==> config.mk <==
export PLATFORM = asap7
export DESIGN_NAME = spi_slave_ctrl
export DESIGN_NICKNAME = d
export VERILOG_FILES = /design/src/rtl/spi_pkg.sv /design/src/rtl/spi_sync_edge.sv /design/src/rtl/spi_slave_ctrl.sv
export SDC_FILE = /design/constraint.sdc
export NUM_CORES = 1
export LEC_CHECK = 0
export BUFFER_PORTS_ARGS = -buffer_cell BUFx2_ASAP7_75t_R
export CAP_MARGIN = 20
export CORE_AREA = 1 1 6.5 12
export CORNER = TC
export DETAILED_ROUTE_END_ITERATION = 12
export DIE_AREA = 0 0 7.5 13
export PLACE_DENSITY = 0.82
export RECOVER_POWER = 50
export SYNTH_ARGS = -nofsm -noshare
export SYNTH_HDL_FRONTEND = slang
export SYNTH_HIERARCHICAL = 1
export SYNTH_MINIMUM_KEEP_SIZE = 0
export SYNTH_SLANG_ARGS = --single-unit
==> constraint.sdc <==
# times in ps, capacitances in fF
create_clock -name clk -period 620 [get_ports clk]
set_input_delay 31 -clock clk [delete_from_list [all_inputs] [get_ports clk]]
set_output_delay 31 -clock clk [all_outputs]
set_load 2 [all_outputs]
==> src/rtl/spi_pkg.sv <==
// Shared types and constants for the SPI responder.
package spi_pkg;

    typedef enum logic [1:0] {
        IDLE,
        LOAD,
        SHIFT
    } spi_slv_state_e;

    localparam int unsigned SPI_DATA_W = 8;

    // Replicated to the frame width when the tx holding buffer is empty at LOAD.
    localparam logic SPI_TX_FILL = 1'b0;

endpackage

==> src/rtl/spi_sync_edge.sv <==
// N-flop synchronizer with rising/falling edge pulses taken against one extra flop.
module spi_sync_edge #(
    parameter int unsigned STAGES  = 2,
    parameter logic        RST_VAL = 1'b0
) (
    input  logic clk,
    input  logic resetn,
    input  logic async_in,
    output logic sync_out,
    output logic rise,
    output logic fall
);

    logic [STAGES-1:0] sync_q;
    logic              prev_q;

    always_ff @(posedge clk) begin
        if (!resetn) begin
            sync_q <= {STAGES{RST_VAL}};
            prev_q <= RST_VAL;
        end else begin
            sync_q <= {sync_q[STAGES-2:0], async_in};
            prev_q <= sync_q[STAGES-1];
        end
    end

    assign sync_out = sync_q[STAGES-1];
    assign rise     = sync_q[STAGES-1] & ~prev_q;
    assign fall     = ~sync_q[STAGES-1] & prev_q;

endmodule

==> src/rtl/spi_slave_ctrl.sv <==
// SPI mode-0 responder oversampled on clk; one-deep tx holding buffer.
// Define SPI_SLAVE_LSB_FIRST_EN for LSB-first framing (default MSB first).
module spi_slave_ctrl
    import spi_pkg::*;
#(
    parameter int unsigned DATA_W      = SPI_DATA_W,
    parameter int unsigned SYNC_STAGES = 2
) (
    input  logic              clk,
    input  logic              resetn,
    input  logic              SCL,
    input  logic              CS_n,
    input  logic              MOSI,
    output logic              MISO,
    input  logic [DATA_W-1:0] tx_data,
    input  logic              tx_load,
    output logic              tx_ready,
    output logic [DATA_W-1:0] rx_data,
    output logic              rx_valid,
    output logic              frame_err
);

    localparam int unsigned CNT_W   = $clog2(DATA_W) + 1;
    localparam int unsigned BLANK_W = $clog2(SYNC_STAGES + 2);
    localparam logic [CNT_W-1:0]   CNT_LAST   = CNT_W'(DATA_W - 1);
    localparam logic [CNT_W-1:0]   CNT_FULL   = CNT_W'(DATA_W);
    localparam logic [BLANK_W-1:0] BLANK_INIT = BLANK_W'(SYNC_STAGES + 1);
`ifdef SPI_SLAVE_LSB_FIRST_EN
    localparam int unsigned TX_BIT = 0;
`else
    localparam int unsigned TX_BIT = DATA_W - 1;
`endif

    logic unused_scl_lvl, unused_mosi_rise, unused_mosi_fall;
    logic scl_rise, scl_fall, cs_sync, cs_rise, cs_fall, mosi_sync;

    spi_sync_edge #(.STAGES(SYNC_STAGES), .RST_VAL(1'b0)) u_sync_scl (
        .clk(clk), .resetn(resetn), .async_in(SCL),
        .sync_out(unused_scl_lvl), .rise(scl_rise), .fall(scl_fall)
    );
    spi_sync_edge #(.STAGES(SYNC_STAGES), .RST_VAL(1'b1)) u_sync_cs (
        .clk(clk), .resetn(resetn), .async_in(CS_n),
        .sync_out(cs_sync), .rise(cs_rise), .fall(cs_fall)
    );
    spi_sync_edge #(.STAGES(SYNC_STAGES), .RST_VAL(1'b0)) u_sync_mosi (
        .clk(clk), .resetn(resetn), .async_in(MOSI),
        .sync_out(mosi_sync), .rise(unused_mosi_rise), .fall(unused_mosi_fall)
    );

    spi_slv_state_e    state_q, state_d;
    logic [CNT_W-1:0]  bit_cnt_q, bit_cnt_d;
    logic [DATA_W-1:0] rx_shift_q, rx_shift_d, tx_shift_q, tx_shift_d;
    logic [DATA_W-1:0] hold_q, hold_d, rx_data_q, rx_data_d;
    logic              hold_full_q, hold_full_d, rx_valid_q, rx_valid_d;
    logic              frame_err_q, frame_err_d, miso_q, miso_d;
    logic [BLANK_W-1:0] blank_q;

    always_comb begin
        state_d     = state_q;
        bit_cnt_d   = bit_cnt_q;
        rx_shift_d  = rx_shift_q;
        tx_shift_d  = tx_shift_q;
        hold_d      = hold_q;
        hold_full_d = hold_full_q;
        rx_data_d   = rx_data_q;
        rx_valid_d  = 1'b0;
        frame_err_d = 1'b0;
        miso_d      = miso_q;

        if (tx_load && !hold_full_q) begin
            hold_d      = tx_data;
            hold_full_d = 1'b1;
        end

        unique case (state_q)
            IDLE: begin
                miso_d    = 1'b0;
                bit_cnt_d = '0;
                // A CS_n low seen across reset is a sync-chain artefact, not a new frame.
                if (cs_fall && blank_q == '0) state_d = LOAD;
            end
            LOAD: begin
                bit_cnt_d = '0;
                if (hold_full_q) begin
                    tx_shift_d  = hold_q;
                    hold_full_d = 1'b0;
                end else begin
                    tx_shift_d = {DATA_W{SPI_TX_FILL}};
                end
                miso_d  = tx_shift_d[TX_BIT];
                state_d = SHIFT;
            end
            SHIFT: begin
                if (scl_rise && !cs_sync) begin
`ifdef SPI_SLAVE_LSB_FIRST_EN
                    rx_shift_d = {mosi_sync, rx_shift_q[DATA_W-1:1]};
`else
                    rx_shift_d = {rx_shift_q[DATA_W-2:0], mosi_sync};
`endif
                    bit_cnt_d = bit_cnt_q + 1'b1;
                    if (bit_cnt_q == CNT_LAST) begin
                        rx_data_d  = rx_shift_d;
                        rx_valid_d = 1'b1;
                    end
                end else if (scl_fall && !cs_sync && bit_cnt_q != '0) begin
                    // The fall that trails the last rise belongs to the next byte, whose
                    // first bit LOAD already placed on MISO, so bit_cnt==0 falls are skipped.
`ifdef SPI_SLAVE_LSB_FIRST_EN
                    tx_shift_d = {1'b0, tx_shift_q[DATA_W-1:1]};
`else
                    tx_shift_d = {tx_shift_q[DATA_W-2:0], 1'b0};
`endif
                    miso_d = tx_shift_d[TX_BIT];
                end
                if (bit_cnt_q == CNT_FULL) state_d = LOAD;
            end
            default: state_d = IDLE;
        endcase

        if (cs_rise) begin
            frame_err_d = (state_q == SHIFT) && (bit_cnt_q != '0) && (bit_cnt_q != CNT_FULL);
            state_d     = IDLE;
            bit_cnt_d   = '0;
            rx_shift_d  = '0;
            miso_d      = 1'b0;
        end
    end

    always_ff @(posedge clk) begin
        if (!resetn) begin
            state_q     <= IDLE;
            bit_cnt_q   <= '0;
            rx_shift_q  <= '0;
            tx_shift_q  <= '0;
            hold_q      <= '0;
            hold_full_q <= 1'b0;
            rx_data_q   <= '0;
            rx_valid_q  <= 1'b0;
            frame_err_q <= 1'b0;
            miso_q      <= 1'b0;
            blank_q     <= BLANK_INIT;
        end else begin
            state_q     <= state_d;
            bit_cnt_q   <= bit_cnt_d;
            rx_shift_q  <= rx_shift_d;
            tx_shift_q  <= tx_shift_d;
            hold_q      <= hold_d;
            hold_full_q <= hold_full_d;
            rx_data_q   <= rx_data_d;
            rx_valid_q  <= rx_valid_d;
            frame_err_q <= frame_err_d;
            miso_q      <= miso_d;
            if (blank_q != '0) blank_q <= blank_q - 1'b1;
        end
    end

    assign MISO      = miso_q;
    assign tx_ready  = ~hold_full_q;
    assign rx_data   = rx_data_q;
    assign rx_valid  = rx_valid_q;
    assign frame_err = frame_err_q;

endmodule

-- Word-level counts from Yosys, hierarchy flattened
Index checks and enable logic that the tools add are counted.
- $add $sub $neg: 2
- equality and inequality tests: 10
- bitwise gates (word level): 10
- reduce and logical (&&, ||, !) cells: 26
- multiplexer cells: 16
- operator list (operator ; count):
    2-to-1 mux 7 bit ; 2
    case mux 7 bit (2 select lines) ; 1
    AND reduction 3 bit ; 4
    inequality test 2 bit, second input constant ; 5
    2-to-1 mux 8 bit ; 1
    case mux 4 bit (2 select lines) ; 1
    AND reduction 2 bit ; 4
    logical AND 1 bit ; 7
    2-to-1 mux 1 bit ; 6
    NOT 1 bit ; 6
    case mux 2 bit (3 select lines) ; 1
    nonzero test 2 bit ; 3
    adder 4 x 1 -> 4 bit, second input constant ; 1
    AND 1 bit ; 4
    == test 4 x 3 -> 1 bit, second input constant ; 1
    == test 4 bit, second input constant ; 1
    zero test 2 bit ; 2
    2-to-1 mux 2 bit ; 2
    2-to-1 mux 4 bit ; 1
    inequality test 4 bit, second input constant ; 1
    nonzero test 4 bit ; 1
    OR reduction 2 bit ; 2
    case mux 1 bit (3 select lines) ; 1
    nonzero test 3 bit ; 1
    4 further kinds ; 5
- register bits after elaboration: 50
- output and inout bits: 12
- bits of input ports: 14
- logic and storage cells: 80

-- Longest topological paths before layout
Gate-level depths: netlist of run 1.
- depth after elaboration: 7
- gate-level depth with buffers: 8
- mapped depth without buffers: 7

-- By module
The synthesis of run 1 kept the hierarchy.
- modules (own cells, without submodules) (module ; cells an instance ; instances ; area an instance (µm²) ; sequential area each (µm²)):
    spi_slave_ctrl ; 198 ; 1 ; 26.725 ; 12.247
    spi_sync_edge at u_sync_mosi ... ; 10 ; 2 ; 1.560 ; 0.875
    spi_sync_edge at u_sync_cs ; 10 ; 1 ; 1.502 ; 0.875

-- Worst setup path before layout of run 1
No wires, ideal clock.
- path type: register to register
- start: register state_q[0]
- end: register tx_shift_q[5]
- period minus slack after synthesis: 260.7 ps
- slack: 359.3 ps
- buffers on the path: 1
- arrival: 240.5 ps
- cell stages (with the launch flop): 7
- data required time: 599.9 ps
- library setup time: 20.1 ps
- path through: DFFHQNx1 > INVx1 > OR5x1 > OA22x2 > BUFx3 > NAND2x1 > OA211x2
- cells in the longest elaborated chain, start to end: 3
- elaborated cells between the ends (all ways): 7
- classes of those cells: eq/ne: 4; mux: 1; reduce/logical: 2
- RTL lines (element ; line ; source):
    start, declared ; spi_slave_ctrl.sv:50 ; spi_slv_state_e state_q, state_d;
    start signal, assigned ; spi_slave_ctrl.sv:143 ; state_q <= state_d;
    == test 2 bit or == test 2 x 1 -> 1 bit (tied branches) ; spi_slave_ctrl.sv:75 ; unique case (state_q)
    inequality test 2 bit (no source line) or nonzero test 2 bit (tied branches) ; - ;
    AND reduction 3 bit (no source line) ; - ;
    end signal, assigned ; spi_slave_ctrl.sv:146 ; tx_shift_q <= tx_shift_d;
    end, declared ; spi_slave_ctrl.sv:52 ; logic [DATA_W-1:0] rx_shift_q, rx_shift_d, tx_shift_q, tx_shift_d;
Parallel ways exist; a longest one is shown, timed or not.
A chain may end at the register's enable or synchronous reset.

-- Final worst setup path of run 1
- start: register state_q[1]
- end: register bit_cnt_q[3]
- cells in the longest elaborated chain, start to end: 4
- elaborated cells between the ends (all ways): 8
- classes of those cells: eq/ne: 3; mux: 1; reduce/logical: 4
- RTL lines (element ; line ; source):
    == test 2 x 1 -> 1 bit or zero test 2 bit (tied branches) ; spi_slave_ctrl.sv:75 ;
    OR reduction 2 bit (no source line) ; - ;
    nonzero test 2 bit (no source line) ; - ;
    AND reduction 2 bit (no source line) ; - ;
    end signal, assigned ; spi_slave_ctrl.sv:144 ; bit_cnt_q <= bit_cnt_d;
    end, declared ; spi_slave_ctrl.sv:51 ; logic [CNT_W-1:0] bit_cnt_q, bit_cnt_d;
Parallel ways exist; a longest one is shown, timed or not.

==> results of run 1 <==
## worst max path at each step
| stage | startpoint | to | depth (start not counted) |
|---|---|---|---|
| 5_1_grt | state_q[1]$_SDFFE_PP0P_ | bit_cnt_q[3]$_SDFFE_PP0P_ | 4 |
| 2_1_floorplan | state_q[0]$_SDFFE_PP0P_ | tx_shift_q[5]$_SDFFE_PN0P_ | 6 |
| 3_5_place_dp | state_q[1]$_SDFFE_PP0P_ | bit_cnt_q[3]$_SDFFE_PP0P_ | 4 |
| 4_1_cts | state_q[1]$_SDFFE_PP0P_ | bit_cnt_q[3]$_SDFFE_PP0P_ | 4 |
| 6_report | state_q[1]$_SDFFE_PP0P_ | bit_cnt_q[3]$_SDFFE_PP0P_ | 4 |
| 3_3_place_gp | state_q[1]$_SDFFE_PP0P_ | bit_cnt_q[3]$_SDFFE_PP0P_ | 4 |
## routing by layer
metal  part of all wire  global-route usage
M2                 0.34             0.09039
M3                 0.55              0.1269
M4                0.073             0.02792
M5                0.037             0.02715
M6                    0                   0
M7                    0                   0
## state kept, by name, summed over array words and instances (netlist names)
signal              flops
hold_q                  8
rx_data                 8
rx_shift_q              7
tx_shift_q              7
bit_cnt_q               4
blank_q                 2
state_q                 2
u_sync_cs/sync_q        2
u_sync_mosi/sync_q      2
u_sync_scl/sync_q       2
MISO                    1
frame_err               1
hold_full_q             1
rx_valid                1
u_sync_cs/prev_q        1
u_sync_scl/prev_q       1
## stage by stage
stage | std cells | instance area (um2) | worst slack (ps) | hold slack, ps | util
2_1_floorplan | 224 | 30.68 | 359.3 | 25.71 | -
3_3_place_gp | 318 | 33.56 | 320.5 | 46.17 | 0.5698
3_5_place_dp | 318 | 33.56 | 318.2 | 46.64 | 0.5698
4_1_cts | 329 | 34.69 | 318.7 | 1.012 | 0.5889
5_1_grt | 337 | 35.04 | 294.8 | 2.044 | 0.5948
6_report | 337 | 35.04 | 303.8 | 4.093 | 0.5948
## layout make-up
cell class,instances,area share
clock buffer,8,0.02580
inverter,38,0.05410
multi-input combinational,125,0.3625
sequential,50,0.4161
tap,80,0.06658
timing repair buffer,36,0.07491
## tightest hold or removal path, delay by kind of cell
| kind | cells | cell delay, ps |
|---|---|---|
| AND/OR/NAND/NOR | 1 | 8 |
| buffers and inverters | 3 | 39 |
## where the power goes
| part | switching (mW) | leakage, nW | total (mW) | internal, mW |
|---|---|---|---|---|
| logic | 0.00533 | 20.0 | 0.0114 | 0.00602 |
| registers | 0.00237 | 11.1 | 0.0999 | 0.0975 |
| clock network | 0.0286 | 1.11 | 0.0545 | 0.0259 |
==> results.json, run 1 <==
{
  "clockBufferDepth": 2,
  "post-cts-setup-buffers": 0,
  "clk_root_buffer_cell": "BUFx4",
  "syn_inst": 224,
  "remaining_drc_errors": 0,
  "cts_buffers": 5,
  "powerDensity_mw_per_mm2": 4732,
  "io_pins": 26,
  "port_buffers": 25,
  "final_common_cell": "DFFHQNx1",
  "design.core.area_um2": 58.90,
  "slowest_stage": "DFFHQNx1",
  "rows": 40,
  "r2r-start": "state_q[1]$_SDFFE_PP0P_",
  "crit_type": "reg -> reg",
  "holdPathEnd": "u_sync_cs/sync_q[0]$_SDFF_PN1_",
  "finalSetupViolCount": 0,
  "skew_ps": 2.962,
  "start_util": 0.5208,
  "rsz0062_at_grt": "no",
  "syn_area_um2": 30.68,
  "critPathBufInv": 1,
  "outcome": "complete, no violations",
  "diodes": 0,
  "vias": 1902,
  "leakage_nw": 32.20,
  "cp-start-kind": "register",
  "p_total_mw": 0.1658,
  "clock_sinks": 50,
  "fin_nets": 270,
  "rr_worst_depth": 4,
  "yosys_warnings": 35,
  "cts.clk_slew.worst_paths_ps": 26,
  "grt_pass1_wl_um": 715,
  "drt_iter0_drc": 53,
  "maxSlewViolCount": 0,
  "worstHoldPathCells": 4,
  "vias_per_cell": 5.644,
  "ir_worst_vdd_uv": 3049,
  "cp.arrival_ps": 362,
  "grt_overflow_total": 0,
  "cp.required_ps": 666,
  "fp.dieH_um": 13,
  "syn_area_per_cell_um2": 0.1369,
  "crit_path_max_fanout": 17,
  "path_cells": "INVx8, AND5x1, AND3x1, OA211x2",
  "regToRegEndpoint": "bit_cnt_q[3]$_SDFFE_PP0P_",
  "grt_pass1_vias": 1849,
  "finalCritPeriodShare": 0.5100,
  "drt.antenna.violating_nets": 0,
  "tns_ps": 0,
  "hold_violations": 0,
  "design.die.area_um2": 97.50,
  "drive_gt1_frac": 0.3930,
  "fmax_mhz": 3162,
  "m3WireLength_um": 234,
  "max-slew-margin-rel": 0.5338,
  "wl_per_cell_um": 1.267,
  "wl_m4_um": 31,
  "place.gp.congestion": 0.5012,
  "routed_wl_um": 427,
  "syn_nets": 238,
  "cts.hold.buffers_added": 3,
  "grt_start_max_net_pins": 38,
  "htree_num_levels": 2,
  "cp_top_family": "simple AND/OR/NAND/NOR gates",
  "slowest_delay_ps": 94,
  "cap_violations": 0,
  "syn_to_final_growth_pct": 14.21,
  "grt_usage": 0.05610,
  "die_w_um": 7.500,
  "drt_first_pass_iters": 4,
  "multi_input_area_um2": 12.70,
  "m2_length_um": 145,
  "max_slew.worst_pin.slew_ps": 149.2,
  "fin_crit_ps": 316.2,
  "hp-class": "in -> reg",
  "cts_resized": 0,
  "clk_latency_ps": 58,
  "layout_common_cells": "50 x DFFHQNx1, 37 x BUFx2, 36 x NAND2x1",
  "endpoint_kind": "register",
  "dpl.hpwl_um": 306.6,
  "seqCellArea_um2": 14.58,
  "cts_tree": "built",
  "fillers": 288,
  "rrSetupSlack_ps": 304,
  "worstHoldStart": "CS_n"
}
Note: power is estimated with default switching activity, not from simulation.
==> inputs of run 2 (changes only) <==
--- a/config.mk
+++ b/config.mk
@@ -7,10 +7,10 @@
 export LEC_CHECK = 0
 export BUFFER_PORTS_ARGS = -buffer_cell BUFx2_ASAP7_75t_R
 export CAP_MARGIN = 20
-export CORE_AREA = 1 1 6.5 12
+export CORE_AREA = 1 1 6.6 12.3
 export CORNER = TC
 export DETAILED_ROUTE_END_ITERATION = 12
-export DIE_AREA = 0 0 7.5 13
+export DIE_AREA = 0 0 7.6 13.3
 export PLACE_DENSITY = 0.82
 export RECOVER_POWER = 50
 export SYNTH_ARGS = -nofsm -noshare
==> constraint.sdc (replaced) <==
# times in ps, capacitances in fF
create_clock -name clk -period 270 [get_ports clk]
set_input_delay 13.5 -clock clk [delete_from_list [all_inputs] [get_ports clk]]
set_output_delay 13.5 -clock clk [all_outputs]
set_load 2 [all_outputs]
==> results.json, run 2 (synthesis gave the netlist of run 1 again) <==
{
  "finalSetupViolCount": 0,
  "place.gp.congestion": 0.5122,
  "leakage_nw": 36.34,
  "rsz0062_at_grt": "no",
  "fp.dieH_um": 13.30,
  "slowest_stage": "DFFHQNx1",
  "layout_common_cells": "50 x DFFHQNx1, 50 x BUFx2, 36 x NAND2x1",
  "crit_type": "reg -> reg",
  "rows": 41,
  "cp-start-kind": "register",
  "drt_first_pass_iters": 2,
  "routed_wl_um": 467,
  "max_slew.worst_pin.slew_ps": 148.0,
  "maxSlewViolCount": 0,
  "drt_iter0_drc": 30,
  "fin_nets": 294,
  "max-slew-margin-rel": 0.5375,
  "clk_latency_ps": 60,
  "syn_to_final_growth_pct": 23.20,
  "grt_usage": 0.06010,
  "port_buffers": 25,
  "powerDensity_mw_per_mm2": 11680,
  "fmax_mhz": 3835,
  "start_util": 0.4982,
  "crit_path_max_fanout": 8,
  "fillers": 315,
  "clk_root_buffer_cell": "BUFx4",
  "die_w_um": 7.600,
  "grt_start_max_net_pins": 37,
  "hp-class": "in -> reg",
  "cp.arrival_ps": 316,
  "cts.clk_slew.worst_paths_ps": 28,
  "finalCritPeriodShare": 0.9658,
  "diodes": 0,
  "design.die.area_um2": 101.1,
  "cts_buffers": 5,
  "dpl.hpwl_um": 334.5,
  "io_pins": 26,
  "drive_gt1_frac": 0.4520,
  "seqCellArea_um2": 14.58,
  "multi_input_area_um2": 12.89,
  "hold_violations": 0,
  "cp.required_ps": 326,
  "cts_tree": "built",
  "vias": 1998,
  "path_cells": "INVx4, INVx1, AND5x2, AND3x2, BUFx6f, NAND2x1, OA211x2",
  "outcome": "complete, no violations",
  "cap_violations": 0,
  "vias_per_cell": 5.504,
  "endpoint_kind": "register",
  "grt_pass1_vias": 2004,
  "remaining_drc_errors": 0,
  "fin_crit_ps": 260.8,
  "fin_util": 0.6138,
  "design.core.area_um2": 61.57,
  "drt.antenna.violating_nets": 0,
  "grt_pass1_wl_um": 795,
  "tns_ps": 0,
  "slowest_delay_ps": 70,
  "wl_per_cell_um": 1.287,
  "ir_worst_vdd_uv": 10760,
  "clock_sinks": 50,
  "skew_ps": 4.030,
  "htree_num_levels": 2,
  "clockBufferDepth": 2,
  "grt_overflow_total": 0
}
## run 2: cell count changes in the layout (fill, tap and decap cells not counted), sizes merged
cell  change
BUF      +23
INV       +1
## run 2: final timing paths
| check | from | to | slack (ps) | depth (start not counted) |
|---|---|---|---|---|
| hold reg to reg | u_sync_cs/sync_q[0]$_SDFF_PN1_ | u_sync_cs/sync_q[1]$_SDFF_PN1_ | 46 | 1 |
| hold / removal | SCL | u_sync_scl/sync_q[0]$_SDFF_PN0_ | 4 | 4 |
| setup / recovery | u_sync_cs/sync_q[1]$_SDFF_PN1_ | rx_data[6]$_SDFFE_PN0P_ | 9 | 7 |
| setup reg to reg | u_sync_cs/sync_q[1]$_SDFF_PN1_ | rx_data[6]$_SDFFE_PN0P_ | 9 | 7 |
## run 2: what timing repair did
action,4_1_cts,5_1_grt
setup endpoints to repair,0,2
endpoints found under the hold margin,12,1
setup buffers,0,0
gates resized for setup,0,2
hold buffers,23,1
## run 2: routing by layer
metal,GRT usage,up-vias,wire length (um)
M1,-,853,-
M6,0,0,0
M7,0,-,0
M3,0.1367,76,260
M4,0.02277,20,32
M5,0.03182,0,19
M2,0.09978,1049,154
## run 2: final cells by class
class / count / share of cell area
Sequential cell: 50 / 0.3858
Inverter: 38 / 0.05015
Tap cell: 82 / 0.06327
Multi-Input combinational cell: 125 / 0.3410
Clock inverter: 1 / 0.001929
Clock buffer: 7 / 0.03665
Timing Repair Buffer: 60 / 0.1211
## run 2: worst max-delay path: cells and delay by family, from the launching register on
kind | cells | cell delay [ps]
AO/OA/AOI/OAI | 1 | 35
AND/OR/NAND/NOR | 3 | 96
buffers and inverters | 3 | 55
flip-flops | 1 | 70
## run 2: report_power, final
| part | internal, mW | switching (mW) |
|---|---|---|
| logic | 0.0172 | 0.0145 |
| registers | 0.224 | 0.00441 |
| clock network | 0.109 | 0.0728 |
## run 2: stage by stage
step | instances | setup slack [ps] | hold slack [ps] | area (um2) | total power [mW]
6_report | 363 | 9.229 | 3.693 | 37.79 | 0.4415
5_1_grt | 363 | 0.8290 | 0.6518 | 37.79 | 0.4519
2_1_floorplan | 224 | 9.349 | 8.214 | 30.68 | 0.2576
3_5_place_dp | 330 | 14.46 | 35.46 | 34.55 | 0.2638
3_3_place_gp | 330 | 15.52 | 34.71 | 34.55 | 0.2635
4_1_cts | 361 | 9.076 | 0.2027 | 37.69 | 0.4435
==> inputs of run 3 (changes only) <==
--- a/config.mk
+++ b/config.mk
@@ -7,10 +7,10 @@
 export LEC_CHECK = 0
 export BUFFER_PORTS_ARGS = -buffer_cell BUFx2_ASAP7_75t_R
 export CAP_MARGIN = 20
-export CORE_AREA = 1 1 6.6 12.3
+export CORE_AREA = 1 1 8.9 9.1
 export CORNER = TC
 export DETAILED_ROUTE_END_ITERATION = 12
-export DIE_AREA = 0 0 7.6 13.3
+export DIE_AREA = 0 0 9.9 10.1
 export PLACE_DENSITY = 0.82
 export RECOVER_POWER = 50
 export SYNTH_ARGS = -nofsm -noshare
==> results.json, run 3 (synthesis gave the netlist of run 1 again) <==
{
  "cts_buffers": 5,
  "grt_overflow_total": 0,
  "vias_per_cell": 5.850,
  "design.die.area_um2": 99.99,
  "syn_to_final_growth_pct": 20.25,
  "outcome": "complete, no violations",
  "grt_pass1_vias": 1895,
  "port_buffers": 25,
  "rows": 29,
  "rsz0062_at_grt": "no",
  "wl_per_cell_um": 1.355,
  "drt_first_pass_iters": 3,
  "regToRegEndpoint": "rx_data[1]$_SDFFE_PN0P_",
  "hold-worst-slack_ps": 7.731,
  "r2r-start": "bit_cnt_q[0]$_SDFFE_PP0P_",
  "dp_slack_ps": 16.86,
  "finalNonFillerCells": 341,
  "fin_util": 0.6017,
  "cts_tree": "built",
  "dpl.hpwl_um": 304,
  "fin_nets": 296,
  "cp.required_ps": 333,
  "max-slew-margin-rel": 0.5455,
  "cts.clk_slew.worst_paths_ps": 46,
  "finalCritPeriodShare": 0.9695,
  "placed_cells": 305,
  "cp.arrival_ps": 325,
  "clockBufferDepth": 2,
  "cts_resized": 0,
  "finish.instance_area_um2": 36.89,
  "maxSlewViolCount": 0,
  "crit_type": "reg -> reg",
  "crit_path_end": "rx_data[1]$_SDFFE_PN0P_",
  "place.gp.congestion": 0.5122,
  "dpl_cell_area_um2": 33.77,
  "grt_usage": 0.05913,
  "drt_iter0_drc": 62,
  "tns_ps": 0,
  "rrSetupSlack_ps": 8,
  "p_total_mw": 0.4062,
  "design.core.area_um2": 61.31,
  "drt.antenna.violating_nets": 0,
  "max_slew.worst_pin.slew_ps": 145.4,
  "hold_violations": 0,
  "clk_latency_ps": 57,
  "grt_pass1_wl_um": 774,
  "powerDensity_mw_per_mm2": 11010,
  "fin_ws_ps": 8.245,
  "vias": 1995,
  "hp-class": "in -> reg",
  "endpoint_kind": "register",
  "fin_crit_ps": 261.8,
  "cp-start-kind": "register",
  "cap_violations": 0,
  "leakage_nw": 35.83,
  "grt_start_max_net_pins": 37,
  "skew_ps": 6.372,
  "worstHoldPathCells": 5,
  "layout_common_cells": "57 x BUFx2, 50 x DFFHQNx1, 36 x NAND2x1",
  "routed_wl_um": 462,
  "crit_path_max_fanout": 17,
  "io_pins": 26,
  "final_common_cell": "BUFx2",
  "start_util": 0.5004,
  "fp.dieH_um": 10.10,
  "diodes": 0,
  "worstHoldStart": "resetn",
  "clk_root_buffer_cell": "BUFx2",
  "fmax_mhz": 3820,
  "die_w_um": 9.900,
  "htree_num_levels": 2,
  "fillers": 301,
  "crit_start": "bit_cnt_q[0]$_SDFFE_PP0P_",
  "finalSetupViolCount": 0,
  "ir_worst_vdd_uv": 4066,
  "remaining_drc_errors": 0,
  "drive_gt1_frac": 0.4523,
  "rr_worst_depth": 7,
  "clock_sinks": 50
}
[run 3: what timing repair did]
item,in CTS,in global routing
endpoints found under the setup margin,0,7
setup buffers,0,2
hold buffers,24,2
endpoints found under the hold margin,12,2
[run 3: layout make-up]
class | count | area (um2) | area share
sequential | 50 | 14.58 | 0.3953
multi-input combinational | 125 | 12.87 | 0.3490
timing repair buffer | 62 | 4.724 | 0.1281
inverter | 38 | 1.895 | 0.05138
tap | 58 | 1.691 | 0.04585
clock buffer | 8 | 1.123 | 0.03043
[run 3: worst min path at each step]
| stage | slack, ps | to |
|---|---|---|
| CTS | 0.2 | u_sync_scl/sync_q[0]$_SDFF_PN0_ |
| finish | 8 | bit_cnt_q[2]$_SDFFE_PP0P_ |
| global route | 5 | bit_cnt_q[2]$_SDFFE_PP0P_ |
| detailed placement | 35 | u_sync_cs/sync_q[0]$_SDFF_PN1_ |
| global placement | 34 | u_sync_cs/sync_q[0]$_SDFF_PN1_ |
| floorplan | 8 | u_sync_cs/prev_q$_SDFF_PN1_ |
[run 3: power breakdown]
group	internal [mW]	switching [mW]
clock network	0.0777	0.0683
logic	0.0176	0.0148
registers	0.223	0.00450
[run 3: layer usage]
metal	part of all wire	global-route usage	routed length (um)	vias up
M6	0	0	0	0
M4	0.080	0.02595	37	18
M3	0.47	0.1142	216	78
M2	0.41	0.1289	191	1042
M1	-	-	-	857
M7	0	0	0	-
M5	0.037	0.02071	17	0
[run 3: worst max-delay path, stage by stage, from the launching register on]
cell	delay, ps
DFFHQNx1	72
BUFx3	27
NOR2x1	12
AND5x2	51
AND3x1	30
BUFx6f	26
NAND2x1	11
OA211x2	35
